<file path="src/rtl/frame_capture_ctrl.sv">
// Frame-gated write-path controller between camera capture and frame buffer (live/freeze/snapshot).
// Optional word-count check: define FRAME_CAPTURE_CTRL_WORDCHECK_EN to build the short_frame logic.
module frame_capture_ctrl #(
    parameter int FRAME_WORDS = 76800,
    parameter int ADDR_W      = 17,
    parameter int DATA_W      = 12
) (
    input  logic              clk,
    input  logic              rst_n,
    input  logic              vsync,
    input  logic              we_in,
    input  logic [ADDR_W-1:0] addr_in,
    input  logic [DATA_W-1:0] data_in,
    input  logic              cmd_live,
    input  logic              cmd_freeze,
    input  logic              cmd_snap,
    output logic              we_out,
    output logic [ADDR_W-1:0] addr_out,
    output logic [DATA_W-1:0] data_out,
    output logic [1:0]        mode,
    output logic              frame_done,
    output logic [7:0]        frame_count,
    output logic              overrun,
    output logic              short_frame
);

    localparam logic [1:0]      ST_LIVE = 2'd0;
    localparam logic [1:0]      ST_HOLD = 2'd1;
    localparam logic [1:0]      ST_SNAP = 2'd2;
    localparam logic [ADDR_W:0] LP_FW   = (ADDR_W+1)'(FRAME_WORDS);

    logic              r_vsync_q;
    logic              r_synced;
    logic              r_pend_live, r_pend_frz, r_pend_snap;
    logic [1:0]        r_state;
    logic [ADDR_W:0]   r_wcnt;

    logic              w_vs_rise;
    logic              w_req_live, w_req_frz, w_req_snap;
    logic              w_gated_st, w_gate, w_in_range, w_accept, w_drop, w_frame_end;
    logic [1:0]        w_state_nxt;

    assign w_vs_rise   = vsync & ~r_vsync_q;
    // A pulse landing on the boundary cycle still counts for that boundary.
    assign w_req_live  = r_pend_live | cmd_live;
    assign w_req_frz   = r_pend_frz  | cmd_freeze;
    assign w_req_snap  = r_pend_snap | cmd_snap;
    assign w_gated_st  = (r_state == ST_LIVE) || (r_state == ST_SNAP);
    // r_synced keeps the gate shut until a blanking period is seen, so a
    // reset released mid-frame never lets a partial frame into the buffer.
    assign w_gate      = w_gated_st & r_synced & ~vsync;
    assign w_in_range  = {1'b0, addr_in} < LP_FW;
    assign w_accept    = we_in & w_gate & w_in_range;
    assign w_drop      = we_in & w_gate & ~w_in_range;
    assign w_frame_end = w_vs_rise & w_gated_st & (r_wcnt != '0);
    assign mode        = r_state;

    always_comb begin
        w_state_nxt = r_state;
        case (r_state)
            ST_LIVE: begin
                if (w_req_frz)       w_state_nxt = ST_HOLD;
                else if (w_req_snap) w_state_nxt = ST_SNAP;
            end
            ST_HOLD: begin
                if (w_req_snap)      w_state_nxt = ST_SNAP;
                else if (w_req_live) w_state_nxt = ST_LIVE;
            end
            ST_SNAP: begin
                if (w_req_frz)       w_state_nxt = ST_HOLD;
                else if (w_req_live) w_state_nxt = ST_LIVE;
                else                 w_state_nxt = ST_HOLD;
            end
            default:                 w_state_nxt = ST_LIVE;
        endcase
    end

    always_ff @(posedge clk or negedge rst_n) begin
        if (!rst_n) begin
            r_vsync_q   <= 1'b0;
            r_synced    <= 1'b0;
            r_pend_live <= 1'b0;
            r_pend_frz  <= 1'b0;
            r_pend_snap <= 1'b0;
            r_state     <= ST_LIVE;
            r_wcnt      <= '0;
            we_out      <= 1'b0;
            addr_out    <= '0;
            data_out    <= '0;
            frame_done  <= 1'b0;
            frame_count <= '0;
            overrun     <= 1'b0;
        end else begin
            r_vsync_q <= vsync;
            if (vsync) r_synced <= 1'b1;

            if (w_vs_rise) begin
                r_pend_live <= 1'b0;
                r_pend_frz  <= 1'b0;
                r_pend_snap <= 1'b0;
                r_state     <= w_state_nxt;
            end else begin
                r_pend_live <= w_req_live;
                r_pend_frz  <= w_req_frz;
                r_pend_snap <= w_req_snap;
            end

            we_out   <= w_accept;
            addr_out <= addr_in;
            data_out <= data_in;
            if (w_drop) overrun <= 1'b1;

            if (w_vs_rise)                      r_wcnt <= '0;
            else if (w_accept && r_wcnt != LP_FW) r_wcnt <= r_wcnt + (ADDR_W+1)'(1);

            frame_done <= w_frame_end;
            if (w_frame_end) frame_count <= frame_count + 8'd1;
        end
    end

`ifdef FRAME_CAPTURE_CTRL_WORDCHECK_EN
    always_ff @(posedge clk or negedge rst_n) begin
        if (!rst_n)                             short_frame <= 1'b0;
        else if (w_frame_end && r_wcnt != LP_FW) short_frame <= 1'b1;
    end
`else
    assign short_frame = 1'b0;
`endif

endmodule

</file>
<file path="config.mk">
export PLATFORM = ihp-sg13g2
export DESIGN_NAME = frame_capture_ctrl
export DESIGN_NICKNAME = d
export VERILOG_FILES = /design/src/rtl/frame_capture_ctrl.sv
export SDC_FILE = /design/constraint.sdc
export NUM_CORES = 1
export LEC_CHECK = 0
export ABC_AREA = 1
export BUFFER_PORTS_ARGS = -buffer_cell sg13g2_buf_2
export CORE_ASPECT_RATIO = 1.25
export CORE_UTILIZATION = 55
export DETAILED_ROUTE_END_ITERATION = 7
export PLACE_DENSITY = 0.87
export SLEW_MARGIN = 25
export SYNTH_ARGS = -nofsm -noshare
export SYNTH_HDL_FRONTEND = slang
export SYNTH_SLANG_ARGS = --single-unit
</file>
<file path="constraint.sdc">
create_clock -name clk -period 3.09 [get_ports clk]
set_clock_uncertainty 0.15 [all_clocks]
set_input_delay 0.618 -clock clk [delete_from_list [all_inputs] [get_ports clk]]
set_output_delay 0.618 -clock clk [all_outputs]
set_load 0.02 [all_outputs]
</file>
# [Yosys cells after proc, flatten, opt, wreduce, memory -nomap -nowiden]
# Index checks and enable logic that the tools add are counted.
[totals] romBits=0 regBits=65 n_memories=0 latchBits=0 ram_bits=0
[op_classes] bitwise_logic=14 magnitude_cmp=1 div=0 add_sub_neg=2 shift=0 muxes=12 multipliers=0 n_reduce_logical=6 n_eq_ne=5
[ops] cell="2-to-1 mux 18 bit" n=2
[ops] cell="adder 18 x 1 -> 18 bit, second input constant" n=1
[ops] cell="!= test 18 x 17 -> 1 bit, second input constant" n=1
[ops] cell="nonzero test 18 bit" n=1
[ops] cell="< comparator 17 bit, second input constant" n=1
[ops] cell="adder 8 x 1 -> 8 bit, second input constant" n=1
[ops] cell="AND 1 bit" n=8
[ops] cell="2-to-1 mux 2 bit" n=4
[ops] cell="!= test 3 bit, second input constant" n=2
[ops] cell="case mux 2 bit (3 select lines)" n=1
[ops] cell="2-to-1 mux 1 bit" n=5
[ops] cell="NOT 1 bit" n=3
[ops] cell="bitwise OR 1 bit" n=3
[ops] cell="AND reduction 3 bit" n=1
[ops] cell="equality test 2 x 1 -> 1 bit, second input constant" n=1
[ops] cell="equality test 2 bit, second input constant" n=1
[ops] cell="zero test 2 bit" n=1
[ops] cell="nonzero test 2 bit" n=1
[ops] cell="logical AND 1 bit" n=1
[ops] cell="logical OR 1 bit" n=1

# [Depth between registers and ports, before layout]
# Gate-level depths: netlist of the first run.
[depth] depth_word=9 ltp_mapped=12 ltp_nobuf=12

# [Worst setup path after synthesis of the first run]
# No wires, ideal clock.
[synth_timing] path_type="input -> register" from="in addr_in[11]" to="reg r_wcnt[17]" required_ns=2.820 cell_stages=12 arrival_time_ns=1.445 setup_slack_ns=1.375 cell_sequence="nand2_1 nand2_1 nand2_1 nand2_1 a21oi_2 nand2_2 nand2_2 nand3_1 nor2b_2 nand2_2 nand2_2 nor2b_2"
[synth_via] elab_chain_cells=4
[synth_rtl] element="start, declared" line="12" text="input logic [ADDR_W-1:0] addr_in,"
[synth_rtl] element="< comparator 17 bit" line="52" text="assign w_in_range = {1'b0, addr_in} < LP_FW;"
[synth_rtl] element="AND 1 bit" line="53" text="assign w_accept = we_in & w_gate & w_in_range;"
[synth_rtl] element="net w_accept" line="40" text="logic w_gated_st, w_gate, w_in_range, w_accept, w_drop, w_frame_end;"
[synth_rtl] element="logical AND 1 bit" line="114" text="else if (w_accept && r_wcnt != LP_FW) r_wcnt <= r_wcnt + (ADDR_W+1)'(1);"
[synth_rtl] element="nonzero test 2 bit (no line)"
[synth_rtl] element="end signal, assigned" line="114"
[synth_rtl] element="end, declared" line="36" text="logic [ADDR_W:0] r_wcnt;"
# The timed path passes the listed nets, and every way through them passes these cells.
# A chain may end at the register's enable or synchronous reset.

# [Worst setup path in the final report of the first run]
[layout_timing] from="in vsync" to="reg frame_count[7]"
[layout_via] elab_chain_cells=3
[layout_rtl] element="start, declared" line="10" text="input logic vsync,"
[layout_rtl] element="AND 1 bit" line="43" text="assign w_vs_rise = vsync & ~r_vsync_q;"
[layout_rtl] element="AND 1 bit (2 in a row)" line="55" text="assign w_frame_end = w_vs_rise & w_gated_st & (r_wcnt != '0);"
[layout_rtl] element="end signal, assigned" line="117" text="if (w_frame_end) frame_count <= frame_count + 8'd1;"
[layout_rtl] element="end, declared" line="22" text="output logic [7:0] frame_count,"
# Every way passes these cells.

==> results of run 1 <==
[per-layer routing]
metal	part of all wire	vias up
Metal2	0.55	945
Metal5	0	-
Metal1	-	1011
Metal4	0.043	0
Metal3	0.41	79
[power groups by stage]
stage               sequential [W]  clock, W  combinational [W]
floorplan                  0.00124         0          0.0000423
global placement           0.00122         0           0.000141
detailed placement         0.00122         0           0.000149
CTS                        0.00121  0.000664           0.000154
global route               0.00122  0.000703           0.000166
finish                     0.00121  0.000662           0.000154
[stage by stage]
stage	instance area [µm²]	hold slack, ns	instances	util
final	5800	0.144	345	0.728
after global placement	5330	0.120	313	0.668
after floorplan	4560	0.113	227	-
after global routing	5800	0.149	345	0.728
after CTS	5800	0.141	345	0.728
after detailed placement	5330	0.129	313	0.668
[path summary, 6_finish.rpt]
| kind | startpoint | to | slack, ns |
|---|---|---|---|
| min in group asynchronous | rst_n | r_wcnt[14]$_DFFE_PN0P_ | 0.37 |
| max in group asynchronous | rst_n | addr_out[0]$_DFF_PN0_ | 1.59 |
| hold reg to reg | overrun$_DFFE_PN0P_ | overrun$_DFFE_PN0P_ | 0.14 |
| setup / recovery | vsync | frame_count[7]$_DFFE_PN0P_ | 1.23 |
| setup reg to reg | r_vsync_q$_DFF_PN0_ | frame_count[7]$_DFFE_PN0P_ | 1.45 |
| hold / removal | overrun$_DFFE_PN0P_ | overrun$_DFFE_PN0P_ | 0.14 |
[synthesized netlist by cell type, types with 4 or more instances]
cell and count:
a21oi_1 12, dfrbpq_1 65, inv_1 25, nand2_1 22, nand2_2 5, nand2b_1 4
nand3_1 10, nand4_1 4, nor2_1 28, nor2b_1 4, nor3_1 13, o21ai_1 8
xnor2_1 4
[worst max-delay path, delay by kind of cell]
family | cells | cell delay [ns]
simple gates | 5 | 0.82
buf+inv | 3 | 0.35
xor+xnor | 1 | 0.12
[cell families (layout without fill, tap and decap cells)]
family / after synthesis / count (layout) / share of synthesized area
xor+xnor: 6 / 6 / 0.0191
compound gates: 22 / 22 / 0.0457
flops: 65 / 65 / 0.698
other cells: 1 / 1 / 0.00159
buf+inv: 30 / 148 / 0.0394
simple gates: 103 / 103 / 0.196
[state kept, by name, summed over array words and instances, names as in the netlist, 2 cells and up]
register and cells:
mode 2, addr_out 17, r_wcnt 18, data_out 12, frame_count 8
[cell type report]
class                           count  area (µm²)
Clock buffer                       17         392
Clock inverter                     15        81.6
Fill cell                         307        2170
Inverter                           27         158
Multi-Input combinational cell    131        1190
Sequential cell                    65        3180
Tie cell                            1        7.26
Timing Repair Buffer               89         786
==> results_dict.tcl, run 1 <==
set metrics [dict create \
    slew_headroom 0.890 \
    slowest_stage "inv_1" \
    drv_fanout 1 \
    fin_crit_ns 1.86 \
    place_congestion 0.570 \
    path_max_fanout 8 \
    cts.clk_slew.worst_paths_ns 0.03 \
    synth_cell_types 26 \
    route.metal3.wl_mm 4.12 \
    synthTopCellsByArea "dfrbpq_1, nor2_1, nand2_1" \
    initial_core_util 0.572 \
    via_per_inst 5.90 \
    rr_worst_depth 7 \
    antenna_found_initial 0 \
    grt_pass1_vias 2011 \
    num_rows 26 \
    start_kind "input port" \
    maxSlewViolCount 0 \
    metal4_usage 0.00382 \
    wl_mm 10.1 \
    route.vias.total 2035 \
    yosysTopAreaCell "dfrbpq_1" \
    io_buffers 77 \
    area_growth_pct 27.1 \
    core_area_um2 7970 \
    power_density_nw_per_um2 350 \
    hp-class "register to register" \
    metal2Wirelength_mm 5.54 \
    syn_nets 263 \
    rsz0062_at_grt "false" \
    syn_area_um2 4560 \
    critPathCaptureType "register" \
    irDropWorstVdd_uv 1870 \
    firstDrtPassIters 4 \
    switchingPower_w 0.000379 \
    ant_nets 0 \
    post-route-period-util 0.602 \
    hold_viol 0 \
    wire_per_inst_um 29.2 \
    tightest_slew_ns 0.275 \
    cts_buffers 17 \
    violations "max-fanout violations" \
    dp_hpwl_mm 6.59 \
    internal-power_w 0.00165 \
    status "finished, violations left" \
    num_antenna_cells 0 \
    fmaxAchievable_ghz 0.538 \
    wl_metal4_um 438 \
    yosysWarnings 1 \
    mostFrequentLayoutCells "buf_2, dfrbpq_1, inv_1" \
    seqPwrFrac 0.598 \
    cap_viol_max_count 0 \
    avgSynthCellArea_um2 20.1 \
    clockBufferDepth 2 \
    die_h_um 137 \
    yosysTopAreaCellShare 0.698 \
    power_frac_comb 0.076 \
    grt_overflow 0 \
    drt_iter0_drc 146 \
    cts_resized 0 \
    drive_gt1_frac 0.310 \
    busiest_layer "Metal2" \
    tns_ns 0 \
    htree_levels 4 \
    cts_setup_buffers 0 \
    cp_data_arrival_time_ns 1.92 \
    finalPower_w 0.00203 \
    die_area_um2 15900 \
    drc 0 \
    worst_slack_ns 1.23 \
    clock-root-buffer "buf_4" \
    final_common_cell "buf_2" \
    metal3_usage 0.124 \
    hold_buffers 0 \
    yosysSeqAreaShare 0.698 \
    switching_share 0.187 \
    power_leakage_nw 186 \
    nets 368 \
    grt_pass1_wl_mm 15.3 \
    crit_chain "buf_2, inv_4, nor2_1, inv_1, nor2_1, nand2_1, nor3_1, nand2_1, xnor2_1" \
    cts.sinks 65 \
    cts_tree "built" \
    p_clk_frac 0.326 \
    grt_use_total 0.0899 \
    synth_flop_cell "dfrbpq_1" \
    clk_latency_ns 0.33 \
    slowest_delay_ns 0.25 \
    cp.required_ns 3.15 \
    pre_cts_ws_ns 1.01 \
    holdPathStages 1 \
    grt_max_degree 17 \
    syn-instance-count 227 \
    metal2_usage 0.248 \
    die_w_um 116 \
    taps 0 \
    num_io_pins 79 \
    finalSetupViolCount 0 \
    worstSetupPathType "input port to register" \
    ys_seq_elements 65 \
]
Note: power is estimated with default switching activity, not from simulation.
==> inputs of run 2 (changes only) <==
--- a/config.mk
+++ b/config.mk
@@ -5,12 +5,12 @@
 export SDC_FILE = /design/constraint.sdc
 export NUM_CORES = 1
 export LEC_CHECK = 0
-export ABC_AREA = 1
+export ABC_AREA = 0
 export BUFFER_PORTS_ARGS = -buffer_cell sg13g2_buf_2
 export CORE_ASPECT_RATIO = 1.25
-export CORE_UTILIZATION = 55
+export CORE_UTILIZATION = 51
 export DETAILED_ROUTE_END_ITERATION = 7
-export PLACE_DENSITY = 0.87
+export PLACE_DENSITY = 0.81
 export SLEW_MARGIN = 25
 export SYNTH_ARGS = -nofsm -noshare
 export SYNTH_HDL_FRONTEND = slang
==> constraint.sdc (replaced) <==
create_clock -name clk -period 1.8 [get_ports clk]
set_clock_uncertainty 0.15 [all_clocks]
set_input_delay 0.36 -clock clk [delete_from_list [all_inputs] [get_ports clk]]
set_output_delay 0.36 -clock clk [all_outputs]
set_load 0.02 [all_outputs]
==> run 2 against run 1 <==
The flow still finishes with violations (max-fanout violations). Sequential power up 70%. Critical endpoint is now r_wcnt[16]$_DFFE_PN0P_. Critical path depth decreased by 1. Synthesized cell count fell by 9.7%. Die area grew 7.1%. Largest power group unchanged. Sequential share of layout area shrank 5.1 points. Worst setup slack lost 1.2 ns. Wire length fell by 6.4%.
==> results_dict.tcl, run 2 <==
set metrics [dict create \
    holdPathStages 3 \
    rsz0062_at_grt "false" \
    nets 381 \
    grt_pass1_vias 2042 \
    rr_worst_depth 6 \
    syn_area_um2 4650 \
    hold_end "overrun$_DFFE_PN0P_" \
    mostFrequentLayoutCells "buf_2, dfrbpq_1, dlygate4sd3_1" \
    hp-class "input port to register" \
    cp.required_ns 1.85 \
    wl_mm 9.44 \
    slew_headroom 0.892 \
    taps 0 \
    grt_max_degree 17 \
    finalSetupViolCount 0 \
    yosysWarnings 1 \
    die_w_um 120 \
    num_io_pins 79 \
    power_density_nw_per_um2 540 \
    fin_crit_ns 1.74 \
    netlist_top_cells_count "dfrbpq_1, nor2_1, xnor2_1, nand2_1, nor4_1" \
    cts_setup_buffers 0 \
    reg2reg_slack_ns 0.39 \
    cts_buffers 17 \
    drc 0 \
    largest_register_ffs 18 \
    synthXorXnorAreaFrac 0.0593 \
    clk_latency_ns 0.34 \
    r2r-start "mode[0]$_DFFE_PN0P_" \
    irDropWorstVdd_uv 4620 \
    num_rows 27 \
    status "finished, violations left" \
    route.vias.total 2007 \
    top_register "r_wcnt" \
    cts.sinks 65 \
    place_congestion 0.454 \
    maxSlewViolCount 0 \
    worstSetupPathType "input port to register" \
    ys_seq_elements 65 \
    fillers 359 \
    cap_viol_max_count 0 \
    cts_tree "built" \
    yosysTopAreaCell "dfrbpq_1" \
    syn-instance-count 205 \
    pre_cts_ws_ns 0.144 \
    tns_ns 0 \
    top_regs "r_wcnt (18), addr_out (17), data_out (12)" \
    die_area_um2 17100 \
    via_per_inst 5.61 \
    final_common_cell "buf_2" \
    tightest_slew_ns 0.270 \
    cp_data_arrival_time_ns 1.80 \
    ant_nets 0 \
    grt_pass1_wl_mm 14.5 \
    die_h_um 142 \
    avgSynthCellArea_um2 22.7 \
    area_growth_pct 37.5 \
    synthMuxAreaShare 0.0117 \
    power_leakage_nw 193 \
    critPathCaptureType "register" \
    firstDrtPassIters 4 \
    hold_buffers 30 \
    drive_gt1_frac 0.291 \
    post-route-period-util 0.968 \
    synth.most_common_cell "dfrbpq_1" \
    clockBufferDepth 2 \
    drv_fanout 1 \
    htree_levels 4 \
    num_antenna_cells 0 \
    synth_comb_area_leader "simple AND/OR/NAND/NOR gates" \
    antenna_found_initial 0 \
    finalPower_w 0.00346 \
    violations "max-fanout violations" \
    synthTopCellsByArea "dfrbpq_1, xnor2_1, nor2_1" \
    core_area_um2 8670 \
    synth_compound_area_frac 0.0347 \
    path_max_fanout 7 \
    cts_resized 0 \
    initial_core_util 0.536 \
    worst_hold_slack_ns 0.0908 \
    grt_overflow 0 \
    fmaxAchievable_ghz 0.574 \
    synth_cell_types 31 \
    r2r_end "r_wcnt[16]$_DFFE_PN0P_" \
    worstHoldStart "we_in" \
    synth_flop_cell "dfrbpq_1" \
    syn_nets 241 \
    dp_hpwl_mm 6.32 \
    clock-root-buffer "buf_4" \
    grt_use_total 0.0804 \
    cts.clk_slew.worst_paths_ns 0.03 \
    worst_slack_ns 0.0569 \
    drt_iter0_drc 137 \
    io_buffers 77 \
    wire_per_inst_um 26.4 \
    yosysTopAreaCellShare 0.685 \
    hold_viol 0 \
    yosysSeqAreaShare 0.685 \
    start_kind "input port" \
    synth-simple-area-share 0.188 \
]
==> run 2: cell count changes in the layout (fill, tap and decap cells not counted), moves of 4 or more <==
cell and delta:
dlygate4sd3_1 +30, inv_1 -20, nand2_1 -12, xnor2_1 +12, nor3_1 -10, nor4_1 +7, a21oi_1 -6, buf_1 +6
nor2_1 -6, and2_1 +5, and4_1 +4, nand2_2 -4
==> run 2: how the worst max path moves through the flow <==
| stage | start | end | slack (ns) | cells past startpoint |
|---|---|---|---|---|
| CTS | addr_in[14] | r_wcnt[16]$_DFFE_PN0P_ | 0.09 | 8 |
| global placement | addr_in[14] | r_wcnt[0]$_DFFE_PN0P_ | 0.19 | 8 |
| detailed placement | addr_in[14] | r_wcnt[16]$_DFFE_PN0P_ | 0.14 | 7 |
| finish | addr_in[14] | r_wcnt[16]$_DFFE_PN0P_ | 0.06 | 8 |
| floorplan | addr_in[14] | r_wcnt[11]$_DFFE_PN0P_ | 0.38 | 6 |
| global route | addr_in[14] | r_wcnt[16]$_DFFE_PN0P_ | 0.01 | 8 |
==> run 2: worst max-delay path: stages <==
cell and delay [ns]:
dlygate4sd3_1 0.37, buf_2 0.09, o21ai_1 0.11, nand4_1 0.13
buf_1 0.17, or4_1 0.30, or3_1 0.18, a21oi_1 0.08
==> run 2: cell type report <==
class | instances | area (µm²) | area share
multi-input combinational | 128 | 1370 | 0.214
inverter | 5 | 27.2 | 0.00426
clock inverter | 15 | 81.6 | 0.0128
timing repair buffer | 127 | 1340 | 0.209
tie | 1 | 7.26 | 0.00113
sequential | 65 | 3180 | 0.498
clock buffer | 17 | 392 | 0.0613
==> run 2: cells by family (layout without fill, tap and decap cells) <==
family	after synthesis	after routing
DFF	65	65
muxes	3	3
buffers and inverters	11	164
other	1	1
xor gates and xnor gates	19	19
and+or+nand+nor	90	90
AOI/OAI and AO/OA	16	16
==> run 2: metrics by stage <==
step                 util  std cells  instance area, µm²
finish              0.738        358                6400
global route        0.738        358                6400
CTS                 0.738        358                6400
detailed placement  0.626        296                5430
global placement    0.626        296                5430
floorplan               -        205                4650
==> run 2: layer usage <==
layer / share of wire / GRT usage / routed length (µm)
Metal5: 0 / 0 / 0
Metal4: 0.021 / 0.00220 / 196
Metal3: 0.34 / 0.0982 / 3220
Metal2: 0.64 / 0.237 / 6030
==> run 2: where the power goes <==
group          internal (W)  switching (W)
registers           0.00202      0.0000408
logic              0.000128       0.000133
clock network      0.000694       0.000438
==> inputs of run 3 (changes only) <==
--- a/config.mk
+++ b/config.mk
@@ -11,6 +11,7 @@
 export CORE_UTILIZATION = 51
 export DETAILED_ROUTE_END_ITERATION = 7
 export PLACE_DENSITY = 0.81
+export REMOVE_ABC_BUFFERS = 1
 export SLEW_MARGIN = 25
 export SYNTH_ARGS = -nofsm -noshare
 export SYNTH_HDL_FRONTEND = slang
==> run 3 against run 2 <==
The flow still finishes with violations (max-fanout violations). Hold slack worse by 0.0063 ns. Utilization stayed put. Sequential power about the same. Non-clock buffer count unchanged. Count of clock-buffer cells in the layout stayed put. Clock power barely moved. Worst setup slack improved by 0.037 ns. Wire length increased by 1.8%. Highest routed layer unchanged.
==> results_dict.tcl, run 3 (same netlist as run 2, synthesis figures left out) <==
set metrics [dict create \
    status "finished, violations left" \
    violations "max-fanout violations" \
    core_area_um2 8670 \
    num_antenna_cells 0 \
    top_register "r_wcnt" \
    path_max_fanout 6 \
    cts_buffers 17 \
    initial_core_util 0.536 \
    dp_hpwl_mm 6.43 \
    htree_levels 4 \
    finalSetupViolCount 0 \
    hold_viol 0 \
    nets 381 \
    drive_gt1_frac 0.291 \
    maxSlewViolCount 0 \
    start_kind "input port" \
    grt_pass1_vias 2024 \
    area_growth_pct 37.5 \
    critPathCaptureType "register" \
    hp-class "input port to async pin" \
    grt_overflow 0 \
    firstDrtPassIters 4 \
    top_regs "r_wcnt (18), addr_out (17), data_out (12)" \
    die_area_um2 17100 \
    largest_register_ffs 18 \
    num_rows 27 \
    clk_latency_ns 0.32 \
    cts.sinks 65 \
    power_leakage_nw 196 \
    power_frac_comb 0.076 \
    seqPwrFrac 0.602 \
    fmaxAchievable_ghz 0.586 \
    place_congestion 0.447 \
    rsz0062_at_grt "false" \
    die_h_um 142 \
    drv_fanout 1 \
    post-route-period-util 0.948 \
    irDropWorstVdd_uv 4120 \
    wire_per_inst_um 26.8 \
    internal-power_w 0.00284 \
    cts.clk_slew.worst_paths_ns 0.03 \
    fin_crit_ns 1.71 \
    via_per_inst 5.53 \
    stdcell_count 358 \
    cts_setup_buffers 0 \
    worstSetupPathType "input port to register" \
    tns_ns 0 \
    wl_mm 9.61 \
    mostFrequentLayoutCells "buf_2, dfrbpq_1, dlygate4sd3_1" \
    p_clk_frac 0.322 \
    tightest_slew_ns 0.238 \
    route.vias.total 1980 \
    die_w_um 120 \
    cts_resized 0 \
    cp.required_ns 1.86 \
    taps 0 \
    io_buffers 77 \
    clock-root-buffer "buf_4" \
    fillers 355 \
    grt_max_degree 17 \
    clockBufferDepth 2 \
    grt_use_total 0.0810 \
    antenna_found_initial 0 \
    cap_viol_max_count 0 \
    num_io_pins 79 \
    cp_data_arrival_time_ns 1.77 \
    grt_pass1_wl_mm 14.8 \
    drc 0 \
    power_density_nw_per_um2 536 \
    switchingPower_w 0.000587 \
    cts_tree "built" \
    post-place-cells 296 \
    final_common_cell "buf_2" \
    ant_nets 0 \
    drt_iter0_drc 129 \
    switching_share 0.171 \
    slew_headroom 0.905 \
]
## run 3: cell counts in the layout (fill, tap and decap cells not counted)
No cell type changed its count.
## run 3: layout make-up
class / instances / area [µm²] / share of cell area
Sequential cell: 65 / 3180 / 0.498
Multi-Input combinational cell: 128 / 1370 / 0.214
Timing Repair Buffer: 127 / 1340 / 0.209
Clock buffer: 17 / 392 / 0.0613
Clock inverter: 15 / 81.6 / 0.0128
Inverter: 5 / 27.2 / 0.00426
Tie cell: 1 / 7.26 / 0.00113
## run 3: path summary, 6_finish.rpt
| check | start | to | slack [ns] | cells past startpoint |
|---|---|---|---|---|
| setup / recovery | addr_in[14] | r_wcnt[14]$_DFFE_PN0P_ | 0.09 | 8 |
| hold / removal | rst_n | r_wcnt[12]$_DFFE_PN0P_ | 0.08 | 1 |
| setup reg to reg | mode[0]$_DFFE_PN0P_ | r_wcnt[14]$_DFFE_PN0P_ | 0.41 | 6 |
| hold reg to reg | frame_count[2]$_DFFE_PN0P_ | frame_count[2]$_DFFE_PN0P_ | 0.14 | 1 |
| max in group asynchronous | rst_n | data_out[7]$_DFF_PN0_ | 0.92 | 3 |
| min in group clk | we_in | overrun$_DFFE_PN0P_ | 0.09 | 3 |
## run 3: metal layers
metal	track usage	wire length [µm]
Metal5	0	0
Metal4	0	223
Metal3	0.107	3450
Metal2	0.232	5930
## run 3: per-stage QoR
stage | power [W] | instance area [µm²] | utilization | setup slack [ns] | hold slack, ns
global route | 0.00355 | 6400 | 0.738 | 0.0307 | 0.0606
detailed placement | 0.00230 | 5430 | 0.626 | 0.162 | 0.131
global placement | 0.00229 | 5430 | 0.626 | 0.202 | 0.121
finish | 0.00343 | 6400 | 0.738 | 0.0936 | 0.0845
floorplan | 0.00217 | 4580 | - | 0.0994 | 0.140
CTS | 0.00345 | 6400 | 0.738 | 0.110 | 0.0719
## run 3: power by group through the flow
stage               sequential (W)  combinational, W  clock, W
floorplan                  0.00212         0.0000525         0
global placement           0.00208          0.000214         0
detailed placement         0.00208          0.000219         0
CTS                        0.00206          0.000261   0.00112
global route               0.00207          0.000280   0.00120
finish                     0.00207          0.000261   0.00110
## run 3: worst max-delay path: stages
cell and delay (ns):
dlygate4sd3_1 0.37, buf_2 0.09, o21ai_1 0.11, nand4_1 0.13, buf_1 0.15, nor3_1 0.23
nand4_1 0.17, mux2_1 0.16
## run 3: what timing repair did
item,CTS,global route
setup endpoints to repair,0,0
hold buffers,30,0
endpoints found under the hold margin,30,0
